### src/rtl/risc_mem_pkg.sv
// risc_mem_pkg: shared state encoding, access sizes and byte-lane helpers for the core memory controllers
package risc_mem_pkg;
  typedef enum logic [1:0] {IDLE, LOAD_WAIT, RMW_READ, RMW_WRITE} state_t;
  localparam logic SIZE_BYTE = 1'b0;
  localparam logic SIZE_WORD = 1'b1;
  function automatic logic [31:0] lane_extract(input logic [31:0] w, input logic [1:0] lane, input logic sgn);
    logic [7:0] b;
    b = w[{lane, 3'b000} +: 8];
    return {{24{sgn & b[7]}}, b};
  endfunction
  function automatic logic [31:0] lane_merge(input logic [31:0] w, input logic [1:0] lane, input logic [7:0] b);
    logic [31:0] m;
    m = w;
    m[{lane, 3'b000} +: 8] = b;
    return m;
  endfunction
endpackage

### src/rtl/byte_lane_unit.sv
// byte_lane_unit: combinational byte-lane extract/extend and merge for 32-bit little-endian words
module byte_lane_unit
  import risc_mem_pkg::*;
(
  input  logic [31:0] word,
  input  logic [1:0]  lane,
  input  logic        sgn,
  input  logic [7:0]  wbyte,
  output logic [31:0] ext,
  output logic [31:0] merged
);
  assign ext    = lane_extract(word, lane, sgn);
  assign merged = lane_merge(word, lane, wbyte);
endmodule

### src/rtl/ram_access_ctrl.sv
// ram_access_ctrl: byte/word load/store front end for the synchronous data RAM, byte stores by read-modify-write
module ram_access_ctrl
  import risc_mem_pkg::*;
#(
  parameter int addrWidth = 4,
  parameter int dataWidth = 32
) (
  input  logic                 clk,
  input  logic                 reset,
  input  logic                 req_valid,
  output logic                 req_ready,
  input  logic                 req_write,
  input  logic                 req_size,
  input  logic                 req_signed,
  input  logic [addrWidth+1:0] req_addr,
  input  logic [dataWidth-1:0] req_wdata,
  output logic                 resp_valid,
  output logic [dataWidth-1:0] resp_rdata,
  output logic                 resp_error,
  output logic [addrWidth-1:0] ram_read_address,
  output logic [addrWidth-1:0] ram_write_address,
  output logic                 ram_write,
  output logic [dataWidth-1:0] ram_in,
  input  logic [dataWidth-1:0] ram_out
);
  state_t state, state_n;
  logic [addrWidth-1:0] idx_q, req_idx;
  logic [1:0] lane_q;
  logic size_q, sgn_q, store_q, err_q, accept, misalign;
  logic [7:0] byte_q;
  logic [dataWidth-1:0] merge_q, lane_ext, lane_mrg;
  assign req_idx   = req_addr[addrWidth+1:2];
  assign misalign  = (req_size == SIZE_WORD) & (|req_addr[1:0]);
  assign req_ready = (state == IDLE) & ~reset;
  assign accept    = req_valid & req_ready;
  // Address is presented combinationally in IDLE so the RAM samples it on the accept edge.
  assign ram_read_address  = (state == IDLE) ? req_idx : idx_q;
  assign ram_write_address = (state == IDLE && req_write && req_size == SIZE_WORD) ? req_idx : idx_q;
  assign ram_write = ~reset & ((accept & req_write & (req_size == SIZE_WORD) & ~misalign) | (state == RMW_WRITE));
  assign ram_in    = (state == RMW_WRITE) ? merge_q : req_wdata;
  byte_lane_unit u_lane (
    .word  (ram_out),
    .lane  (lane_q),
    .sgn   (sgn_q),
    .wbyte (byte_q),
    .ext   (lane_ext),
    .merged(lane_mrg)
  );
  always_comb begin
    state_n = state;
    if (state == IDLE && accept) state_n = (req_write && req_size == SIZE_BYTE) ? RMW_READ : LOAD_WAIT;
    else if (state == RMW_READ) state_n = RMW_WRITE;
    else if (state != IDLE) state_n = IDLE;
  end
  always_ff @(posedge clk or posedge reset) begin
    if (reset) begin
      state      <= IDLE;
      idx_q      <= '0;
      lane_q     <= '0;
      size_q     <= 1'b0;
      sgn_q      <= 1'b0;
      store_q    <= 1'b0;
      err_q      <= 1'b0;
      byte_q     <= '0;
      merge_q    <= '0;
      resp_valid <= 1'b0;
      resp_rdata <= '0;
      resp_error <= 1'b0;
    end else begin
      state      <= state_n;
      resp_valid <= (state == LOAD_WAIT) | (state == RMW_WRITE);
      if (accept) begin
        idx_q   <= req_idx;
        lane_q  <= req_addr[1:0];
        size_q  <= req_size;
        sgn_q   <= req_signed;
        store_q <= req_write;
        err_q   <= misalign;
        byte_q  <= req_wdata[7:0];
      end
      if (state == RMW_READ) merge_q <= lane_mrg;
      if (state == LOAD_WAIT) begin
        resp_error <= err_q;
        resp_rdata <= (err_q | store_q) ? '0 : ((size_q == SIZE_WORD) ? ram_out : lane_ext);
      end
      if (state == RMW_WRITE) begin
        resp_error <= 1'b0;
        resp_rdata <= '0;
      end
    end
  end
endmodule

### config.mk
export PLATFORM = asap7
export DESIGN_NAME = ram_access_ctrl
export DESIGN_NICKNAME = d
export VERILOG_FILES = /design/src/rtl/risc_mem_pkg.sv /design/src/rtl/byte_lane_unit.sv /design/src/rtl/ram_access_ctrl.sv
export SDC_FILE = /design/constraint.sdc
export NUM_CORES = 1
export LEC_CHECK = 0
export BUFFER_PORTS_ARGS = -buffer_cell BUFx2_ASAP7_75t_R
export CAP_MARGIN = 25
export CORE_MARGIN = 1
export CORE_UTILIZATION = 50
export CORNER = BC
export CTS_CLUSTER_SIZE = 16
export DETAILED_ROUTE_END_ITERATION = 10
export GPL_TIMING_DRIVEN = 1
export PLACE_DENSITY = 0.77
export SYNTH_ARGS = -nofsm -noshare
export SYNTH_HDL_FRONTEND = slang
export SYNTH_HIERARCHICAL = 1
export SYNTH_MINIMUM_KEEP_SIZE = 0
export SYNTH_SLANG_ARGS = --single-unit
### constraint.sdc
# times in ps, capacitances in fF
create_clock -name clk -period 230 [get_ports clk]
set_input_delay 23 -clock clk [delete_from_list [all_inputs] [get_ports clk]]
set_output_delay 23 -clock clk [all_outputs]
set_load 1 [all_outputs]
* Word level (Yosys, flattened, before mapping)
Cells that the tools add are included. W data, S select, Z words.
Cells by class: add/sub/neg operators 1, multipliers 0, div/mod/pow operators 0, $lt $le $gt $ge 0, equality and inequality tests 3, shifts and indexed selects 3, multiplexer cells 14, bitwise logic cells 14, reductions and logical operators 9
Operators by type and width (number):
- $mux W32 | 5
- $bwmux W32 | 1
- $shift A8 B7 Y32 const A | 1
- $shiftx A32 B6 Y8 | 1
- $shiftx A8 B7 Y32 | 1
- $and A1 B1 Y1 | 8
- $mux W2 | 4
- $mux W4 | 2
- $neg A5 Y7 | 1
- $eq A2 B2 Y1 const B | 2
- $logic_and A1 B1 Y1 | 4
- $reduce_bool A2 Y1 | 2
- $not A1 Y1 | 3
- $or A1 B1 Y1 | 3
- $reduce_bool A3 Y1 | 1
- $eq A2 B1 Y1 const B | 1
- $logic_not A2 Y1 | 1
- $mux W1 | 2
- $reduce_or A2 Y1 | 1
Storage, ports and cells: flip-flop bits (word level) 86, latch bits 0, bits in writable memories 0, ROM bits 0, output and inout bits 76, logic and storage cells 56, memories kept 0

* Depth between registers and ports, before layout
Gate-level depths: netlist of the first run.
word-level depth 8, gate-level depth with buffers 10

* Modules after synthesis
Netlist of the first run, hierarchy kept.
By module, submodules not included:
- ram_access_ctrl | instances 1, cells each 507, area each 69.605 µm², sequential area each 32.601 µm²
- byte_lane_unit | instances 1, cells each 160, area each 15.280 µm², sequential area each 0.000 µm²

* Worst setup path after synthesis of the first run
No wires, ideal clock.
path type input port to flip-flop, start point input port reset, end point register byte_q[7], setup time 14.7 ps, arrival 206.8 ps, required time 215.3 ps, setup slack 8.5 ps, stages 5, buffers on the path 2, cells stage by stage INVx2 -> AND4x1 -> BUFx3 -> BUFx4f -> OA21x2
Between the ends: cells in the longest elaborated chain, start to end 3
Ends and longest elaborated chain:
- start, declared | RTL line ram_access_ctrl.sv:9 | input logic reset,
- $not A1 Y1 | RTL line ram_access_ctrl.sv:34 | assign req_ready = (state == IDLE) & ~reset;
- $and A1 B1 Y1 | RTL line ram_access_ctrl.sv:34
- $and A1 B1 Y1 | RTL line ram_access_ctrl.sv:35 | assign accept = req_valid & req_ready;
- end signal, assigned | RTL line ram_access_ctrl.sv:79 | byte_q <= req_wdata[7:0];
- end, declared | RTL line ram_access_ctrl.sv:30 | logic [7:0] byte_q;
Every way passes these cells. A chain may end at the register's enable or synchronous reset.

* Worst setup path in the final report of the first run
start point register state[0], end point output port ram_in[7]
Between the ends: cells in the longest elaborated chain, start to end 2
Ends and longest elaborated chain:
- start, declared | RTL line ram_access_ctrl.sv:26 | state_t state, state_n;
- start signal, assigned | RTL line ram_access_ctrl.sv:70 | state <= state_n;
- $eq A2 B2 Y1 | RTL line ram_access_ctrl.sv:40 | assign ram_in = (state == RMW_WRITE) ? merge_q : req_wdata;
- $mux W32 | RTL line ram_access_ctrl.sv:40
- end, declared | RTL line ram_access_ctrl.sv:23 | output logic [dataWidth-1:0] ram_in,
Every way passes these cells.

==> flow_summary.json, run 1 <==
{
  "result_of_the_run": "finished, violations left",
  "failed_checks": "negative hold slack",
  "slowest_delay_ps": 55,
  "routed_via_density": 6.72,
  "routedLengthm2_um": 710,
  "yosys_warnings": 33,
  "clk_root_buffer_cell": "BUFx4_ASAP7_75t_R",
  "worst_ep_required_time_ps": 207,
  "ys_seq_elements": 86,
  "detail_route.first_pass.iterations": 4,
  "synth_area_per_cell_um2": 0.127,
  "whs_ps": -0.557,
  "drv.max_cap_violation_count": 0,
  "finalNetCount": 977,
  "gp_routability_congestion": 0.599,
  "worst_slew_margin_rel_pct": 32.5,
  "finClkSkew_ps": 2.86,
  "critical_path_data_arrival_time_ps": 199,
  "total_power_mw": 3.76,
  "num_io_pins": 152,
  "cts_tree": "built",
  "timing.setup.critical_path_class": "register to output port",
  "groute.usage.overall_pct": 10.5,
  "detail_route.wl_per_cell_um": 2.02,
  "layout-area-overhead-vs-synth_pct": 20.6,
  "post-route-min-period_ps": 222,
  "r2r_cells": 7,
  "critPathSlowestCell": "DFFASRHQNx1_ASAP7_75t_R",
  "cp-end-kind": "output port",
  "largest_net_degree_at_the_start_of_global_routing": 87,
  "n_fill_cell": 935,
  "first_pass_grt_wire_length_um": 3010,
  "cellLeakagePower_nw": 53.7,
  "m3WireLength_um": 922,
  "total_count_of_hold_check_failures_in_the_final_report": 1,
  "dpl.hpwl_um": 1460,
  "area_of_all_sequential_standard_cells_um2": 32.6,
  "synth_flop_cell": "DFFASRHQNx1_ASAP7_75t_R",
  "setup_total_negative_slack_ps": 0,
  "num_antenna_cells": 0,
  "setup_viol_count_final": 0,
  "worstSkewPairLatency_ps": 48,
  "final.period_utilization_pct": 96.6,
  "post_synth_instance_area_um2": 84.9,
  "topRoutingLayerUsed": "M5",
  "drtAntennaViolNets": 0,
  "synthArstFlopShare_pct": 100,
  "num_rows": 47,
  "cp_num_cells": 5,
  "floorplan.die.height_um": 15.0,
  "max_slew_vio_count": 0,
  "synth.yosys.seq_area_share_pct": 38.4,
  "drt-initial-drc-count": 221,
  "post_route_cells_drive_above_1_share_pct": 46.7,
  "initial_core_util_pct": 51.6,
  "synthesis.instances": 667,
  "cts.clk_slew.worst_paths_ps": 18,
  "aggregate_routed_wire_length_um": 2010,
  "pwr_per_cell_area_mw_per_mm2": 36700,
  "cts.sink_count": 86,
  "first_global_vias": 5847,
  "clock.fmax_mhz": 4500,
  "path_delay_family": "flip-flops",
  "tightestPinTransition_ps": 216,
  "multi_input_area_um2": 40.5,
  "coreArea_um2": 164,
  "ys_types": 32,
  "crit_chain": "OR2x6, BUFx4f, NOR2x1, AO21x2, BUFx2",
  "vias": 6717,
  "max_clock_buf_depth": 2,
  "cts-buffers-inserted": 9,
  "vdd.ir_drop.worst_mv": 9.64,
  "worst_hold_path_type": "primary input to async pin",
  "drc_errors": 0,
  "crit_start_category": "register",
  "place.port_buffers": 151,
  "critical_path_peak_fanout": 13,
  "h-tree-depth": 3,
  "m4_wirelength_um": 296,
  "cp_num_buf_inv": 2,
  "grt_overflow": 0,
  "floorplan.die.width_um": 15.0,
  "die_area_um2": 226
}
## registers in the layout (all words and copies together), names as in the netlist, 2 cells and up
signal	cells
merge_q	32
resp_rdata	32
byte_q	8
idx_q	4
lane_q	2
state	2
## final timing paths
kind	slack [ps]	startpoint	end
worst min register to register	47	resp_error$_DFFE_PP0P_	resp_error$_DFFE_PP0P_
worst max-delay path	8	state[0]$_DFFE_PP0P_	ram_in[7]
max in group asynchronous	153	reset	merge_q[20]$_DFFE_PP0P_
min in group clk	2	ram_out[9]	resp_rdata[9]$_DFFE_PP0P_
worst max register to register	10	lane_q[1]$_DFFE_PP0P_	resp_rdata[27]$_DFFE_PP0P_
worst min-delay path	-0.6	reset	merge_q[7]$_DFFE_PP0P_
## metal layers
metal	vias up	track usage, %
M6	0	0
M1	2573	-
M7	-	0
M5	0	3.62
M3	539	19.4
M2	3519	24.7
M4	86	4.05
## cell type report
type	count	area share [%]
sequential	86	31.8
clock inverter	2	0.142
tap	94	2.68
inverter	104	4.54
clock buffer	13	1.69
tie	86	3.67
multi-input combinational	404	39.5
timing repair buffer	210	15.9
## where the power goes
part | internal (mW) | switching [mW] | leakage (nW) | total, mW
Combinational | 1.18 | 1.12 | 42.4 | 2.31
Clock | 0.195 | 0.192 | 1.54 | 0.387
Sequential | 0.921 | 0.142 | 9.83 | 1.06
## worst min-delay path: cells and delay by family
kind,cells,cell delay (ps)
buffers and inverters,4,53
## layout by cell type (no fill, tap or decap), drive strengths merged
master,synthesis,layout
OR4,18,18
OR2,2,2
AO22,32,32
AO211,1,1
NOR2,50,50
BUF,74,223
AND2,34,34
AND4,2,2
AO21,98,98
DFFASRHQN,86,86
AND3,25,25
OA21,62,62
OAI21,1,1
TIEHI,1,86
AOI21,1,1
OA211,15,15
INV,104,106
OR3,36,36
OR5,2,2
NAND2,23,25
## repair_timing
action | 4_1_cts | 5_1_grt
pin swaps | 1 | 2
resized for setup | 5 | 2
hold buffers | 11 | 18
cloned | 1 | 2
setup buffers | 3 | 8
endpoints found under the hold margin | 10 | 23
endpoints found under the setup margin | 30 | 36
## synthesized netlist by cell type, types with 4 or more instances
cell,number,share of area [%]
OR4x1_ASAP7_75t_R,18,2.2
BUFx6f_ASAP7_75t_R,12,2.1
INVx1_ASAP7_75t_R,100,5.2
AO21x1_ASAP7_75t_R,62,6.4
AND3x1_ASAP7_75t_R,25,2.6
OA211x2_ASAP7_75t_R,15,2.1
NOR2x1_ASAP7_75t_R,41,4.2
NOR2x2_ASAP7_75t_R,9,1.5
NAND2x1_ASAP7_75t_R,21,2.2
BUFx4f_ASAP7_75t_R,4,0.55
AND2x2_ASAP7_75t_R,34,3.5
OA21x2_ASAP7_75t_R,62,7.5
BUFx12f_ASAP7_75t_R,5,1.5
OR3x1_ASAP7_75t_R,36,3.7
BUFx2_ASAP7_75t_R,45,3.9
AO21x2_ASAP7_75t_R,36,4.3
BUFx3_ASAP7_75t_R,8,0.82
AO22x2_ASAP7_75t_R,30,5.2
DFFASRHQNx1_ASAP7_75t_R,86,38
## metrics by stage
step / cells / utilization (%) / area (um2) / worst slack (ps)
after CTS: 971 / 60.9 / 100 / 0.633
final: 999 / 62.3 / 102 / 7.84
after global placement: 941 / 58.9 / 96.8 / 23.2
after global routing: 999 / 62.3 / 102 / -0.986
after floorplan: 752 / - / 88.6 / 8.51
after detailed placement: 941 / 58.9 / 96.8 / 20.7
## cells by family (layout without fill, tap and decap cells)
logic type	after synthesis	after routing	share of synthesized area [%]
AOI/OAI and AO/OA	210	210	26.2
buffers and inverters	178	329	14.3
DFF	86	86	38.4
other	1	86	0.0515
and+or+nand+nor	192	194	21.0
No activity file was read; power rests on OpenSTA's default activity.
==> run 2, diff against run 1 <==
Settings changed: HOLD_SLACK_MARGIN set to 10.0.
==> flow_summary.json, run 2 (same netlist as run 1, synthesis figures left out) <==
{
  "area_of_all_sequential_standard_cells_um2": 32.6,
  "drc_errors": 0,
  "detail_route.first_pass.iterations": 4,
  "layout.cell_area.non_filler_um2": 104,
  "crit_chain": "BUFx10, NAND2x2, OR5x1, AOI21x1, BUFx2",
  "n_fill_cell": 909,
  "coreArea_um2": 164,
  "drv.max_cap_violation_count": 0,
  "floorplan.die.height_um": 15.0,
  "gp_routability_congestion": 0.599,
  "cts-buffers-inserted": 9,
  "post_route_cells_drive_above_1_share_pct": 48.3,
  "result_of_the_run": "finished clean",
  "rsz0062_at_grt": "yes",
  "most_frequent_standard_cell_in_the_layout_excluding_fill_and_tap_cells": "BUFx2_ASAP7_75t_R",
  "biggestRegsByFlops": "merge_q x32, resp_rdata x32, byte_q x8",
  "sw_frac_of_total_pct": 38.9,
  "total_count_of_hold_check_failures_in_the_final_report": 0,
  "aggregate_routed_wire_length_um": 2080,
  "p_sw_mw": 1.47,
  "worst_hold_path_type": "primary input to register",
  "finalNetCount": 1005,
  "worst_slew_margin_rel_pct": 37.6,
  "multi_input_area_um2": 40.5,
  "vias": 6940,
  "timing.setup.critical_path_class": "register to output port",
  "crit_start_category": "register",
  "stdcell_count": 1027,
  "cellLeakagePower_nw": 54.9,
  "seq_power_share_pct": 28.3,
  "whs_ps": 13.2,
  "worst_ep_required_time_ps": 207,
  "groute.usage.overall_pct": 11.0,
  "pre_cts_ws_ps": 20.7,
  "critPathSlowestCell": "DFFASRHQNx1_ASAP7_75t_R",
  "vdd.ir_drop.worst_mv": 9.63,
  "pwr_per_cell_area_mw_per_mm2": 36100,
  "layout_setup_ws_ps": 4.99,
  "drtAntennaViolNets": 0,
  "place.port_buffers": 151,
  "leading_cell_types_in_the_layout_fill_and_taps_excluded": "210 x BUFx2_ASAP7_75t_R, 100 x INVx1_ASAP7_75t_R, 86 x DFFASRHQNx1_ASAP7_75t_R, 86 x TIEHIx1_ASAP7_75t_R",
  "max_clock_buf_depth": 2,
  "tightestPinTransition_ps": 200,
  "critical_path_peak_fanout": 19,
  "combinational_share_of_power_pct": 61.5,
  "worstSkewPairLatency_ps": 49,
  "h-tree-depth": 3,
  "slowest_delay_ps": 54,
  "routed_via_density": 6.76,
  "grt_overflow": 0,
  "initial_core_util_pct": 51.6,
  "setup_viol_count_final": 0,
  "drt-initial-drc-count": 232,
  "post-route-min-period_ps": 225,
  "num_antenna_cells": 0,
  "critical_path_data_arrival_time_ps": 202,
  "finClkSkew_ps": 2.93,
  "final_core_util_pct": 63.5,
  "cp-end-kind": "output port",
  "clock_network_power_share_pct": 10.3,
  "cts_tree": "built",
  "clock.fmax_mhz": 4440,
  "cp_num_buf_inv": 2,
  "first_global_vias": 6096,
  "max_slew_vio_count": 0,
  "cts.clk_slew.worst_paths_ps": 18,
  "placedInstanceArea_um2": 96.8,
  "path_delay_family": "flip-flops",
  "largest_net_degree_at_the_start_of_global_routing": 87,
  "int_pwr_mw": 2.30,
  "clk_root_buffer_cell": "BUFx4_ASAP7_75t_R",
  "final.period_utilization_pct": 97.8,
  "first_pass_grt_wire_length_um": 3140,
  "layout-area-overhead-vs-synth_pct": 23.0,
  "cts.sink_count": 86,
  "floorplan.die.width_um": 15.0,
  "dpl.hpwl_um": 1460,
  "detail_route.wl_per_cell_um": 2.03,
  "num_io_pins": 152,
  "placed_cells": 941,
  "die_area_um2": 226,
  "num_rows": 47
}
-- run 2: cell count changes in the layout (fill, tap and decap cells not counted) --
| cell | change |
|---|---|
| BUFx3_ASAP7_75t_R | -2 |
| BUFx2_ASAP7_75t_R | +30 |
-- run 2: power groups by stage --
stage / Sequential, mW / Combinational [mW] / Clock [mW]
after detailed placement: 1.08 / 2.20 / 0
after global routing: 1.08 / 2.41 / 0.406
after CTS: 1.06 / 2.27 / 0.387
after global placement: 1.07 / 2.19 / 0
final: 1.06 / 2.31 / 0.387
after floorplan: 1.06 / 2.09 / 0
-- run 2: metal layers --
layer / routed length [um] / share of wire (%) / GRT usage, %
M4: 297 / 14 / 3.88
M5: 89 / 4.3 / 3.85
M2: 725 / 35 / 25.4
M6: 0 / 0 / 0
M7: 0 / 0 / 0
M3: 967 / 46 / 20.8
-- run 2: cell type report --
type,count,area share (%)
multi-input cells,404,38.7
flip-flops and latches,86,31.2
repair buffers,238,17.6
inverters,104,4.45
tie cells,86,3.60
well taps,94,2.62
clock buffers,13,1.66
clock inverters,2,0.140
-- run 2: repair_timing --
action / CTS / global route
hold buffers: 54 / 5
hold endpoints to repair: 91 / 9
setup buffers: 3 / 6
pin swaps: 1 / 3
gates cloned: 1 / 2
resized for setup: 5 / 2
endpoints found under the setup margin: 30 / 36
-- run 2: through the flow --
stage	TNS [ps]	power, mW
final	0	3.76
after global routing	-6.08	3.89
after CTS	0	3.72
after detailed placement	0	3.28
after global placement	0	3.26
after floorplan	0	3.15
-- run 2: final timing paths --
kind / cells after the start / to / slack, ps / start
min: 4 / resp_rdata[7]$_DFFE_PP0P_ / 13 / ram_out[7]
max: 5 / ram_write / 5 / state[0]$_DFFE_PP0P_
max in group asynchronous: 5 / merge_q[20]$_DFFE_PP0P_ / 142 / reset
max reg2reg: 7 / resp_rdata[25]$_DFFE_PP0P_ / 11 / lane_q[1]$_DFFE_PP0P_
min reg2reg: 2 / resp_error$_DFFE_PP0P_ / 47 / resp_error$_DFFE_PP0P_
min in group asynchronous: 5 / merge_q[4]$_DFFE_PP0P_ / 15 / reset
-- run 2: worst register-to-register path: stages, from the launching register on --
cell	delay, ps
DFFASRHQNx1_ASAP7_75t_R	41
INVx1_ASAP7_75t_R	16
INVx3_ASAP7_75t_R	19
AO211x2_ASAP7_75t_R	27
OA211x2_ASAP7_75t_R	41
AND2x2_ASAP7_75t_R	35
AO21x1_ASAP7_75t_R	12
AO22x2_ASAP7_75t_R	16
